--- src/rtl/led_pattern_gen.sv ---
// led_pattern_gen: tick-driven PMOD pattern engine (count/scan/breathe)
// with debounced mode/pause switches, pause LED and heartbeat LED.
// Ports: clk, rst_n (async, active low), sw1 (mode), sw2 (pause),
//   led1 (paused), led2 (heartbeat), pmod[N_CH], mode[2].
// Build option: LED_PATTERN_PWM_EN adds BREATHE mode and PWM logic.
module led_pattern_gen #(
  parameter int N_CH            = 8,
  parameter int PRESCALE_W      = 20,
  parameter int DEBOUNCE_CYCLES = 65536,
  parameter int PWM_W           = 8
) (
  input  logic            clk,
  input  logic            rst_n,
  input  logic            sw1,
  input  logic            sw2,
  output logic            led1,
  output logic            led2,
  output logic [N_CH-1:0] pmod,
  output logic [1:0]      mode
);

  if (N_CH < 1 || DEBOUNCE_CYCLES < 1 || PWM_W < 1 ||
      PRESCALE_W < 1) begin : g_param_chk
    $error("led_pattern_gen: bad parameter");
  end

  typedef enum logic [1:0] {
    M_COUNT   = 2'd0,
    M_SCAN    = 2'd1,
    M_BREATHE = 2'd2
  } mode_t;

  localparam int DBW = $clog2(DEBOUNCE_CYCLES + 1);
  localparam logic [DBW-1:0] DB_LAST =
    DBW'(DEBOUNCE_CYCLES - 1);
  localparam logic [N_CH-1:0] ONE_HOT0 = N_CH'(1);

  // prescaler and tick
  logic [PRESCALE_W-1:0] pre;
  logic                  tick;

  assign tick = &pre;

  always_ff @(posedge clk or negedge rst_n) begin
    if (!rst_n) pre <= '0;
    else        pre <= pre + 1'b1;
  end

  // debounce: index 0 is sw1, index 1 is sw2
  logic [1:0]     raw;
  logic [1:0]     meta;
  logic [1:0]     sync;
  logic [1:0]     deb;
  logic [1:0]     press;
  logic [DBW-1:0] cnt [2];

  assign raw = {sw2, sw1};

  always_ff @(posedge clk or negedge rst_n) begin
    if (!rst_n) begin
      meta   <= '0;
      sync   <= '0;
      deb    <= '0;
      press  <= '0;
      cnt[0] <= '0;
      cnt[1] <= '0;
    end else begin
      meta <= raw;
      sync <= meta;
      for (int i = 0; i < 2; i++) begin
        press[i] <= 1'b0;
        if (sync[i] == deb[i]) begin
          cnt[i] <= '0;
        end else if (cnt[i] == DB_LAST) begin
          cnt[i]   <= '0;
          deb[i]   <= sync[i];
          // only the rising debounced edge is a press
          press[i] <= sync[i];
        end else begin
          cnt[i] <= cnt[i] + 1'b1;
        end
      end
    end
  end

  // mode sequencing
  mode_t mode_r;
  mode_t nxt_mode;

  always_comb begin
    nxt_mode = M_COUNT;
    unique case (1'b1)
      (mode_r == M_COUNT): nxt_mode = M_SCAN;
`ifdef LED_PATTERN_PWM_EN
      (mode_r == M_SCAN):  nxt_mode = M_BREATHE;
`endif
      default:             nxt_mode = M_COUNT;
    endcase
  end

  // pattern engine
  logic            paused;
  logic            dir;
  logic [N_CH-1:0] pat;
  logic [N_CH-1:0] up_nxt;
  logic [N_CH-1:0] dn_nxt;

  assign up_nxt = pat << 1;
  assign dn_nxt = pat >> 1;

`ifdef LED_PATTERN_PWM_EN
  localparam logic [PWM_W-1:0] D_MAX = '1;
  localparam logic [PWM_W-1:0] D_ONE = PWM_W'(1);

  logic [PWM_W-1:0] duty;
  logic [PWM_W-1:0] pwm_cnt;
  logic             duty_dn;
`endif

  always_ff @(posedge clk or negedge rst_n) begin
    if (!rst_n) begin
      mode_r  <= M_COUNT;
      paused  <= 1'b0;
      dir     <= 1'b0;
      pat     <= '0;
      led1    <= 1'b0;
      led2    <= 1'b0;
      pmod    <= '0;
      mode    <= 2'd0;
`ifdef LED_PATTERN_PWM_EN
      duty    <= '0;
      duty_dn <= 1'b0;
      pwm_cnt <= '0;
`endif
    end else begin
      // a press takes priority over a coincident tick
      if (press[0]) begin
        mode_r <= nxt_mode;
        pat    <= (nxt_mode == M_SCAN) ? ONE_HOT0 : '0;
        dir    <= 1'b0;
        paused <= 1'b0;
`ifdef LED_PATTERN_PWM_EN
        duty    <= '0;
        duty_dn <= 1'b0;
`endif
      end else if (press[1]) begin
        paused <= ~paused;
      end else if (tick && !paused) begin
        case (mode_r)
          M_COUNT: pat <= pat + 1'b1;
          M_SCAN: begin
            if (N_CH > 1) begin
              if (!dir) begin
                pat <= up_nxt;
                if (up_nxt[N_CH-1]) dir <= 1'b1;
              end else begin
                pat <= dn_nxt;
                if (dn_nxt[0]) dir <= 1'b0;
              end
            end
          end
`ifdef LED_PATTERN_PWM_EN
          M_BREATHE: begin
            if (!duty_dn) begin
              duty <= duty + 1'b1;
              if (duty == D_MAX - 1'b1) duty_dn <= 1'b1;
            end else begin
              duty <= duty - 1'b1;
              if (duty == D_ONE) duty_dn <= 1'b0;
            end
          end
`endif
          default: ;
        endcase
      end

      led1 <= paused;
      mode <= mode_r;
      if (tick) led2 <= ~led2;

`ifdef LED_PATTERN_PWM_EN
      pwm_cnt <= pwm_cnt + 1'b1;
      if (mode_r == M_BREATHE)
        pmod <= {N_CH{pwm_cnt < duty}};
      else
        pmod <= pat;
`else
      pmod <= pat;
`endif
    end
  end

endmodule
--- config.mk ---
export PLATFORM = asap7
export DESIGN_NAME = led_pattern_gen
export DESIGN_NICKNAME = d
export VERILOG_FILES = /design/src/rtl/led_pattern_gen.sv
export SDC_FILE = /design/constraint.sdc
export NUM_CORES = 1
export LEC_CHECK = 0
export BUFFER_PORTS_ARGS = -buffer_cell BUFx2_ASAP7_75t_R
export CAP_MARGIN = 20
export CORE_ASPECT_RATIO = 0.7
export CORE_MARGIN = 1.5
export CORE_UTILIZATION = 46
export CORNER = BC
export CTS_CLUSTER_DIAMETER = 10
export DETAILED_ROUTE_END_ITERATION = 6
export PLACE_DENSITY = 0.67
export SLEW_MARGIN = 20
export SYNTH_ARGS = -nofsm -noshare
export SYNTH_HDL_FRONTEND = slang
export SYNTH_SLANG_ARGS = --single-unit
--- constraint.sdc ---
# times in ps, capacitances in fF
create_clock -name clk -period 230 [get_ports clk]
set_input_delay 46 -clock clk [delete_from_list [all_inputs] [get_ports clk]]
set_output_delay 46 -clock clk [all_outputs]
set_load 3 [all_outputs]
; Word level (Yosys, flattened, before mapping)
; Cells that the tools add are included.
; W data, S select, Z words.
[word_totals]
reg_bits = 86
input_bits = 4
out_inout_bits = 12
wordCells = 67
[classes]
addsub = 4
eq_ne = 7
mux = 24
n_bitwise = 4
n_reduce_logical = 12
[ops]
columns = op, count
row1 = $mux W17, 4
row2 = $add A17 B1 Y17 const B, 2
row3 = $eq A17 B16 Y1 const B, 2
row4 = $mux W8, 4
row5 = $add A20 B1 Y20 const B, 1
row6 = $reduce_and A20 Y1, 1
row7 = $pmux W8 S2, 1
row8 = $mux W1, 15
row9 = $add A8 B1 Y8 const B, 1
row10 = $reduce_and A3 Y1, 2
row11 = $reduce_bool A2 Y1, 3
row12 = $eq A2 B1 Y1 const B, 2
row13 = $not A1 Y1, 4
row14 = $reduce_and A2 Y1, 2
row15 = $reduce_bool A3 Y1, 1
row16 = $eq A1 B1 Y1, 2
row17 = $logic_not A2 Y1, 1
row18 = $ne A2 B2 Y1 const B, 1
row19 = $logic_and A1 B1 Y1, 1
row20 = $logic_not A1 Y1, 1

; Longest topological paths before layout
; Gate-level depths: netlist of the first run.
[depth]
depth_word = 6
ltp_mapped = 6
mapped_depth_nobuf = 5

; Worst setup path before layout of the first run
; OpenSTA, ideal clock, no wires.
[synth_path]
path_type = flip-flop to flip-flop
from = reg pre[0]
to = reg dir
setup_time_ps = 5.9
arrival_ps = 257.1
required_time_ps = 224.1
slack_ps = -33.0
stages_incl_launch_ff = 7
path_buffers = 1
synth_period_minus_slack_ps = 263.0
cell_sequence = DFFASRHQNx1 OR5x1 OR5x2 OR5x1 BUFx4f OR4x1 OA211x2
[synth_between]
elab_chain_cells = 4
[synth_rtl]
columns = element, line
row1 = from (decl), 39  ; logic [PRESCALE_W-1:0] pre;
row2 = from (signal assigned), 46  ; else pre <= pre + 1'b1;
row3 = $reduce_and A20 Y1, 42  ; assign tick = &pre;
row4 = $logic_and A1 B1 Y1, 148  ; end else if (tick && !paused) begin
row5 = $reduce_bool A2 Y1 (no source line), --
row6 = $reduce_and A3 Y1 (no source line), --
row7 = to (signal assigned), 140  ; dir <= 1'b0;
row8 = to (signal assigned), 155  ; if (up_nxt[N_CH-1]) dir <= 1'b1;
row9 = to (signal assigned), 158  ; if (dn_nxt[0]) dir <= 1'b0;
row10 = to (decl), 103  ; logic dir;
; No other way between the ends.
; A chain may end at the register's enable or synchronous reset.

; Final worst setup path of the first run
[layout_path]
from = reg pre[0]
to = reg pre[18]
[layout_between]
elab_chain_cells = 1
[layout_rtl]
columns = element, line
row1 = $add A20 B1 Y20, 46
; No other way between the ends.

==> impl_results.md, run 1 <==
- Status: complete, but fails checks
- Failing checks: setup timing
- Largest net degree at the start of global routing: 36
- Vias/cell: roughly 6.4
- Area delta synth->final: 19.11%
- Worst slack on hold paths: 7.800 ps
- CTS tree: done
- Sw Pwr: 0.0002107 W
- Relative slew slack: slightly below 80%
- DRT antenna net count: 0
- H-tree levels: 3
- Synth top area share: between 50% and 60%
- Compound-cell area share of the yosys netlist: 9.633%
- Xor/xnor cell area share of the yosys netlist: 7.912%
- Die X: around 16 µm
- Routed length per placed instance: 1.572 µm
- Cell Area, Placed: 65.30 µm²
- Commonest cells post-synth: 84 x DFFASRHQNx1, 31 x INVx1, 26 x AND3x1
- Internal power: between 0.0005 and 0.0006 W
- 1st-iter DRT viols: 88
- DIE AREA: 200.1 µm²
- Total Wirelength: 849 µm
- FILL cells: 564
- Clock power frac: 48.2%
- Hold Fails Final Rpt: 0
- HPWL Detailed: 607.3 µm
- Num ports: 16
- DR pass1 iterations: 4
- Worst min-delay path class: in2reg
- Achievable Freq: 4.092 GHz
- Final period util: 106.3%
- Drt drc: 0
- CP Capture Type: flip-flop
- Final instance area: 67.61 µm²
- CP max FO: 6
- Largest area contributor in the netlist: DFFASRHQNx1
- Placement Rows: 33
- Ys flop type: DFFASRHQNx1
- Slew Viols, Final: 0
- Synthesized cell area: ~57 µm²
- Share of layout cells above drive strength 1: a little under a third
- Async S/R FF share, synth: 100.0%
- Clock skew: 2.900 ps
- Mean area per synthesized cell: 0.1689 µm²
- Flop and latch count out of synthesis: 84
- GRT overflow: 0
- Switch share: 29.56%
- Simple-Gate Fraction of Synth Area: 22.30%
- GP Congestion: between 0.5 and 0.6
- Slew @ Worst Pin: 73.22 ps
- Top-count cell post-synth: DFFASRHQNx1
- Total number of vias: around 3500
- Seq/Total Area, Yosys: 56.10%
- # diodes: 0
- PD cells: about 11000 nW/µm²
- Root Driver: BUFx4
- Worst skew pair latency: 48 ps
- Total Nets Final: 475
- Tot Pwr: 0.0007130 W
- Crit path kind: reg2reg
- Adder-cell share of the synthesized area: 0%
- Die Span Y: 12.29 µm
- Vias in the first global route: about 3200
- Crit path arrival time: 278 ps
- Max Buffers Root-to-Sink: 2
- Clock-pin slew of the registers on the worst-case setup and hold paths: 18 ps
- VDD IR max: 3.238 mV
- Critical path required time: 263 ps
- CTS Buf Count: 9
- Post-layout min period: 244.4 ps
- RSZ-0062 raised after global routing: true
- Core ar.: between 100 and 150 µm²
- Number of buffers inserted by port buffering: 14
- Lkg Pwr: 33.14 nW
- Area contributors post-synth: DFFASRHQNx1 56%, XOR2x2 6.8%, AND3x1 4.0%
- Sequential Power Share: 45.1%
- Starting Density: around 48%
- Post-route setup slack: -14.41 ps
- Yosys cell types: 30
- Mapped Cells: 336
- Clock Sinks: 84
- Largest family of logic cells by synthesized area: simple AND/OR/NAND/NOR gates
- Yosys warns: 1
- Final setup vio count: 13
- CP Launch Type: flip-flop
- Power share of the combinational group: 6.7%
- Max-cap violations: 0
- GR Util All Layers: roughly 5.5%
- First-pass GRT wire length: 1.466 mm
## sequential cells by signal, indices dropped and copies added, names as in the netlist, 2 cells and up
register,flops
pre,20
pat,8
meta,2
pmod,8
sync,2
cnt,34
press,2
deb,2
## cell usage in the layout (no fill, tap or decap)
master | synthesis | final
OR3x4 | 4 | 4
OA211x2 | 8 | 8
AND2x2 | 19 | 19
OR2x2 | 12 | 12
OR4x1 | 17 | 16
OR3x1 | 14 | 14
BUFx12 | 0 | 1
BUFx3 | 1 | 32
BUFx6f | 0 | 3
INVx1 | 31 | 31
OR4x2 | 2 | 3
BUFx8 | 0 | 2
INVx3 | 0 | 1
AO221x1 | 1 | 1
OR5x2 | 1 | 2
AOI211x1 | 2 | 2
OAI22x1 | 5 | 5
TIELOx1 | 1 | 1
NAND2x1 | 25 | 25
OAI21x1 | 15 | 15
NOR3x1 | 2 | 2
XNOR2x2 | 4 | 4
OR5x1 | 8 | 7
AND5x1 | 1 | 1
OA21x2 | 5 | 5
DFFASRHQNx1 | 84 | 84
AND3x1 | 26 | 26
XOR2x2 | 24 | 24
BUFx2 | 9 | 18
BUFx4 | 0 | 9
AO21x1 | 4 | 4
NOR2x1 | 3 | 3
TIEHIx1 | 1 | 84
AOI21x1 | 6 | 6
## logic make-up (layout without fill, tap and decap cells)
group,after synthesis,in the layout
other,2,85
AO/OA/AOI/OAI,46,46
AND/OR/NAND/NOR,134,134
XOR/XNOR,28,28
buffers and inverters,42,97
flip-flops,84,84
## per-stage QoR
step	std cells	setup slack, ps	utilization [%]	TNS [ps]
4_1_cts	540	-14.34	57.40	-151.9
2_1_floorplan	419	-28.70	-	-317.4
3_3_place_gp	519	-13.96	55.40	-109.8
3_5_place_dp	519	-16.35	55.40	-143.6
5_1_grt	540	-18.98	57.35	-204.6
6_report	540	-14.41	57.35	-140.1
## cell type report
class | count | area, µm² | share of cell area, %
tie | 85 | 3.718 | 5.499
tap | 66 | 1.925 | 2.847
timing repair buffer | 52 | 4.476 | 6.621
multi-input combinational | 208 | 22.64 | 33.49
clock buffer | 13 | 1.575 | 2.329
clock inverter | 1 | 0.07290 | 0.1078
sequential | 84 | 31.84 | 47.10
inverter | 31 | 1.356 | 2.006
## power by group through the flow
| stage | Sequential [W] | Combinational, W | Clock [W] |
|---|---|---|---|
| floorplan | 0.000333 | 0.0000262 | 0 |
| global placement | 0.000331 | 0.0000462 | 0 |
| detailed placement | 0.000331 | 0.0000466 | 0 |
| CTS | 0.000322 | 0.0000478 | 0.000350 |
| global route | 0.000321 | 0.0000517 | 0.000367 |
| finish | 0.000322 | 0.0000480 | 0.000343 |
## metal layers
layer	vias up	part of all wire [%]	track usage [%]	wire length, µm
M6	0	0	0	0
M7	-	0	0	0
M5	0	1.6	1.486	14
M4	18	6.6	1.942	56
M3	161	46	10.19	391
M2	1966	45	13.37	386
M1	1327	-	-	-
## worst paths after layout
path / startpoint / endpoint / slack, ps / cells past startpoint
min reg2reg: meta[1]$_DFF_PN0_ / sync[1]$_DFF_PN0_ / 32 / 1
max in group asynchronous: rst_n / cnt[7]$_DFF_PN0_ / 164 / 3
min: sw2 / meta[1]$_DFF_PN0_ / 8 / 2
max: pre[0]$_DFF_PN0_ / pre[18]$_DFF_PN0_ / -14 / 5
min in group asynchronous: rst_n / cnt[23]$_DFF_PN0_ / 11 / 2
max reg2reg: pre[0]$_DFF_PN0_ / pre[18]$_DFF_PN0_ / -14 / 5
## critical path, cell delays in order (launching register included)
cell and delay, ps:
DFFASRHQNx1 44, OR5x1 37, OR5x2 40, OR5x2 48, OR3x4 37, XOR2x2 24
## what timing repair did
| action | 4_1_cts | 5_1_grt |
|---|---|---|
| pin swaps | 9 | 1 |
| hold endpoints to repair | 4 | 0 |
| hold buffers | 3 | 0 |
| setup buffers | 3 | 1 |
| resized for setup | 5 | 0 |
| endpoints found under the setup margin | 14 | 16 |
| gates cloned | 1 | 0 |
Power figures use the tool's default switching activity.
==> run 2, diff against run 1 <==
CORE_MARGIN = 1   (was 1.5)
RECOVER_POWER = 50   (was default)
==> run 2 against run 1 <==
- the flow still finishes with violations (setup timing)
- via count shrank 0.26%
- global-route usage grew 0.96 points
- sequential share of layout area shrank 0.37 points
- first-iteration DRC count shrank 31%
- clock-buffer cell count grew 2
- final area grew 0.80%
- setup slack lost 2.9 ps
- total power grew 12%
- utilization shrank 1.2 points
- clock power grew 26%
- die area shrank 14%
- largest power group unchanged
- non-clock buffer count is the same
==> impl_results.md, run 2 (synthesized netlist as in run 1, its figures left out) <==
- Crit-path slowest cell: OR5x1
- Post-route setup slack: -17.29 ps
- Sequential Power Share: between 40% and 50%
- Die X: 15.28 µm
- Number of buffers inserted by port buffering: 14
- Reg-to-Reg Start: pre[0]$_DFF_PN0_
- Clock-pin slew of the registers on the worst-case setup and hold paths: about 18 ps
- Total Wirelength: 846 µm
- # diodes: 0
- Slew @ Worst Pin: 121.2 ps
- Share of layout cells above drive strength 1: 31.09%
- GP Congestion: 0.5569
- Final instance area: between 60 and 70 µm²
- CP cell instances: OR5x1 > OR5x2 > OR5x1 > BUFx3 > OR4x1 > OA211x2
- Cell Area, Placed: 65.45 µm²
- Max Buffers Root-to-Sink: 2
- Critical path required time: 273 ps
- Lkg Pwr: 33.74 nW
- Post-layout min period: around 250 ps
- Worst min-delay path class: in2async
- CP max FO: 7
- CTS tree: done
- Registers with the most flip-flops: cnt: 34 flops, pre: 20 flops
- Final period util: 107.5%
- VDD IR max: around 4.3 mV
- Final setup vio count: 14
- First-pass GRT wire length: 1.441 mm
- CP max stage delay: between 40 and 50 ps
- Total number of vias: between 3000 and 4000
- Worst skew pair latency: 47 ps
- Root Driver: BUFx4
- Num ports: 16
- Crit path top cell by count: OR5x1
- Core ar.: 121.5 µm²
- Largest net degree at the start of global routing: 36
- Relative slew slack: 62.11%
- CP Launch Type: flip-flop
- Slew Viols, Final: 0
- Failing checks: setup timing
- Clock power frac: 54.1%
- Die Span Y: 11.29 µm
- Starting Density: 46.73%
- Commonest non-fill, non-tap cells in the layout: 84 x DFFASRHQNx1, 84 x TIEHIx1, 33 x BUFx3
- Total Nets Final: 475
- Crit path kind: reg2reg
- Power share of the combinational group: 5.7%
- Sw Pwr: 0.0002185 W
- 1st-iter DRT viols: 61
- Clock skew: approximately 3 ps
- PD cells: ~12000 nW/µm²
- Achievable Freq: roughly 4.0 GHz
- CTS Buf Count: 9
- Largest register FFs: 34
- Vias in the first global route: between 3000 and 4000
- GRT overflow: 0
- CP Capture Type: flip-flop
- Status: complete, but fails checks
- Crit path arrival time: 290 ps
- Max-cap violations: 0
- DIE AREA: approximately 170 µm²
- Reg2reg setup slack: -17 ps
- Placement Rows: 34
- Drt drc: 0
- Routed length per placed instance: 1.555 µm
- DR pass1 iterations: 4
- RSZ-0062 raised after global routing: true
- Vias/cell: 6.366
- Area delta synth->final: 20.06%
- Hold Fails Final Rpt: 0
- Reg2Reg Depth: 6
- Worst reg2reg path endpoint: dir$_DFFE_PN0P_
- DRT antenna net count: 0
- GR Util All Layers: 6.461%
- HPWL Detailed: 605.6 µm
- Switch share: 27.30%
- Internal power: 0.0005820 W
- Clock Sinks: 84
- H-tree levels: 3
- Largest Register: cnt
- Worst slack on hold paths: between 5 and 6 ps
## run 2: cell types whose count changed in the layout (fill, tap and decap cells not counted)
cell,change
OR5x1,+1
BUFx6f,-2
OR5x2,-1
BUFx12,+3
BUFx3,+1
## run 2: metal layers
layer  up-vias  wire [µm]  share of wire (%)  GRT usage, %
M4          14         62                7.3         2.580
M1        1329          -                  -             -
M5           0         13                1.5         1.587
M2        1995        366                 43         15.66
M6           0          0                  0             0
M3         125        405                 48         12.08
M7           -          0                  0             0
## run 2: layout make-up
type,instances,area [µm²]
timing repair buffer,52,4.345
tie,85,3.718
sequential,84,31.84
clock buffer,15,2.202
multi-input combinational,208,22.63
fill,621,53.30
inverter,31,1.356
clock inverter,1,0.07290
tap,68,1.983
## run 2: worst max-delay path by stage
stage | cells past startpoint | to | startpoint
floorplan | 6 | dir$_DFFE_PN0P_ | pre[1]$_DFF_PN0_
global placement | 6 | dir$_DFFE_PN0P_ | pre[4]$_DFF_PN0_
detailed placement | 6 | dir$_DFFE_PN0P_ | pre[4]$_DFF_PN0_
CTS | 6 | dir$_DFFE_PN0P_ | pre[0]$_DFF_PN0_
global route | 6 | dir$_DFFE_PN0P_ | pre[0]$_DFF_PN0_
finish | 6 | dir$_DFFE_PN0P_ | pre[0]$_DFF_PN0_
## run 2: repair_timing
action,4_1_cts,5_1_grt
endpoints found under the setup margin,14,16
hold buffers,2,0
setup buffers,3,1
endpoints found under the hold margin,2,0
gates resized for setup,1,0
pin swaps,9,2
## run 2: critical path, delay by kind of cell, from the launching register on
family,cells,cell delay [ps]
simple gates,4,148
compound gates,1,26
flops,1,44
buf+inv,1,25
## run 2: stage by stage
stage          std cells  setup TNS [ps]  setup WS (ps)  power (W)  utilization [%]
5_1_grt              544          -241.4         -23.00  0.0008238            56.11
3_5_place_dp         522          -146.0         -17.44  0.0003767            53.89
6_report             544          -164.4         -17.29  0.0008006            56.11
2_1_floorplan        419          -317.4         -28.70  0.0003593                -
3_3_place_gp         522          -110.7         -14.84  0.0003762            53.89
4_1_cts              543          -178.6         -18.70  0.0008066            56.11
## run 2: power by group through the flow
stage | clock [W] | combinational, W | sequential [W]
2_1_floorplan | 0 | 0.0000262 | 0.000333
3_3_place_gp | 0 | 0.0000450 | 0.000331
3_5_place_dp | 0 | 0.0000454 | 0.000331
4_1_cts | 0.000439 | 0.0000462 | 0.000322
5_1_grt | 0.000453 | 0.0000491 | 0.000321
6_report | 0.000433 | 0.0000456 | 0.000322
==> run 3, diff against run 2 <==
CORE_UTILIZATION = 30   (was 46)
PLACE_DENSITY = default   (was 0.67)
==> run 3 against run 2 <==
- the flow still finishes with violations (setup timing)
- die area is 44% higher
- fmax increased by 1.6%
- clock power decreased by 27%
- critical path depth is the same
- clock skew grew 0.64 ps
==> impl_results.md, run 3 (synthesized netlist as in run 1, its figures left out) <==
- Slew Viols, Final: 0
- DIE AREA: 249.1 µm²
- Largest Register: cnt
- Hold endpoint: meta[0]$_DFF_PN0_
- Post-route setup slack: -13.52 ps
- Slew @ Worst Pin: 108.7 ps
- Worst min-delay path class: in2reg
- Share of layout cells above drive strength 1: 30.95%
- Worst skew pair latency: 49 ps
- Achievable Freq: between 4 and 5 GHz
- Clock power frac: ~47%
- Reg-to-Reg Start: pre[0]$_DFF_PN0_
- Placement Rows: 42
- Max Buffers Root-to-Sink: 2
- First-pass GRT wire length: around 1.5 mm
- GP Congestion: around 0.56
- Total Wirelength: 881 µm
- Sequential Power Share: 47.0%
- Crit-path slowest cell: DFFASRHQNx1
- Buf+Inv Stages, Crit Path: 1
- Drt drc: 0
- CP cell instances: OR5x1 > OR5x2 > OR5x1 > BUFx6f > OR4x1 > OA211x2
- Post-layout min period: ~240 ps
- CTS Buf Count: 9
- Multi-input gate area: 22.63 µm²
- TNS Setup: -83.08 ps
- Final instance area: 67.88 µm²
- Internal power: 0.0004430 W
- Die X: 18.44 µm
- Largest net degree at the start of global routing: 31
- Crit path top cell by count: OR5x1
- CP Capture Type: flip-flop
- GR Util All Layers: 4.476%
- Register area: 31.84 µm²
- CP Launch Type: flip-flop
- Commonest non-fill, non-tap cells in the layout: 84 x DFFASRHQNx1, 84 x TIEHIx1, 31 x INVx1
- Total number of vias: 3499
- Failing checks: setup timing
- Die Span Y: 13.51 µm
- Routed length per placed instance: about 1.6 µm
- Worst hold start: sw1
- Largest register FFs: 34
- Root Driver: BUFx4
- Delay-heaviest family, CP: simple AND/OR/NAND/NOR gates
- Clock Sinks: 84
- Reg2reg setup slack: -14 ps
- DR pass1 iterations: 4
- Number of buffers inserted by port buffering: 14
- PD cells: about 10000 nW/µm²
- RSZ-0062 raised after global routing: true
- Area delta synth->final: 19.60%
- DRT antenna net count: 0
- Relative slew slack: 66.02%
- CP max stage delay: 45 ps
- Pre-CTS WS: -14.43 ps
- Registers with the most flip-flops: cnt: 34 flops, pre: 20 flops
- # diodes: 0
- Clock-pin slew of the registers on the worst-case setup and hold paths: approximately 22 ps
- Cell Area, Placed: between 60 and 70 µm²
- Power share of the combinational group: 6.5%
- Total Nets Final: 474
- Sw Pwr: approximately 0.00024 W
- Starting Density: 30.59%
- Critical path required time: 274 ps
- Final setup vio count: 13
- Reg2Reg Depth: 6
- 1st-iter DRT viols: 87
- Lkg Pwr: 33.16 nW
- Core ar.: 185.5 µm²
- Crit path arrival time: 287 ps
- Hold Path Stages: 2
- Switch share: 35.20%
- CP max FO: 8
- Max-cap violations: 0
- Crit path kind: reg2reg
- HPWL Detailed: 626.7 µm
- Worst reg2reg path endpoint: dir$_DFFE_PN0P_
- GRT overflow: 0
- Num ports: 16
- H-tree levels: 3
- Vias/cell: 6.259
- Vias in the first global route: 3151
- VDD IR max: between 3 and 4 mV
- Status: complete, but fails checks
- Hold Fails Final Rpt: 0
- CTS tree: done
- Clock skew: between 3 and 4 ps
- FILL cells: 876
- Final period util: 105.9%
## run 3: changes by cell type in the layout (fill, tap and decap cells not counted), sizes merged
| cell | change |
|---|---|
| BUF | -7 |
| INV | +6 |
## run 3: final cells by class
class                      instances  share of cell area, %
sequential                        84                  46.91
multi-input combinational        208                  33.33
timing repair buffer              51                  6.443
tie                               85                  5.477
tap                               84                  3.608
inverter                          31                  1.997
clock buffer                       9                  1.353
clock inverter                     7                 0.8806
## run 3: per-layer routing
metal | vias up | GRT usage [%] | wire (µm)
M1 | 1327 | - | -
M2 | 2037 | 11.01 | 400
M3 | 114 | 8.182 | 405
M4 | 21 | 1.262 | 50
M5 | 0 | 1.610 | 24
M6 | 0 | 0 | 0
M7 | - | 0 | 0
## run 3: timing repair
action	4_1_cts	5_1_grt
endpoints found under the hold margin	2	0
pin swaps	11	5
setup buffers	1	2
resized for setup	2	2
setup endpoints to repair	13	13
hold buffers	2	0
gates cloned	0	0
## run 3: power by group through the flow
| stage | sequential (W) | combinational, W | clock, W |
|---|---|---|---|
| 3_3_place_gp | 0.000332 | 0.0000446 | 0 |
| 5_1_grt | 0.000322 | 0.0000480 | 0.000342 |
| 4_1_cts | 0.000322 | 0.0000458 | 0.000327 |
| 3_5_place_dp | 0.000332 | 0.0000452 | 0 |
| 6_report | 0.000322 | 0.0000446 | 0.000318 |
| 2_1_floorplan | 0.000333 | 0.0000262 | 0 |
## run 3: worst max path at each step
stage	start	endpoint	slack (ps)	cells after the start
after detailed placement	pre[4]$_DFF_PN0_	dir$_DFFE_PN0P_	-14	6
after floorplan	pre[1]$_DFF_PN0_	dir$_DFFE_PN0P_	-29	6
after global routing	pre[0]$_DFF_PN0_	dir$_DFFE_PN0P_	-19	6
after CTS	pre[0]$_DFF_PN0_	dir$_DFFE_PN0P_	-12	6
after global placement	pre[4]$_DFF_PN0_	dir$_DFFE_PN0P_	-12	6
final	pre[0]$_DFF_PN0_	dir$_DFFE_PN0P_	-14	6
## run 3: metrics by stage
stage          util, %  hold slack, ps  std cells  power (W)
6_report         36.59           5.886        559  0.0006837
3_5_place_dp     35.56           31.28        538  0.0003769
5_1_grt          36.59           3.192        559  0.0007115
3_3_place_gp     35.56           31.19        538  0.0003764
4_1_cts          36.54           4.425        557  0.0006946
2_1_floorplan        -           29.10        419  0.0003593
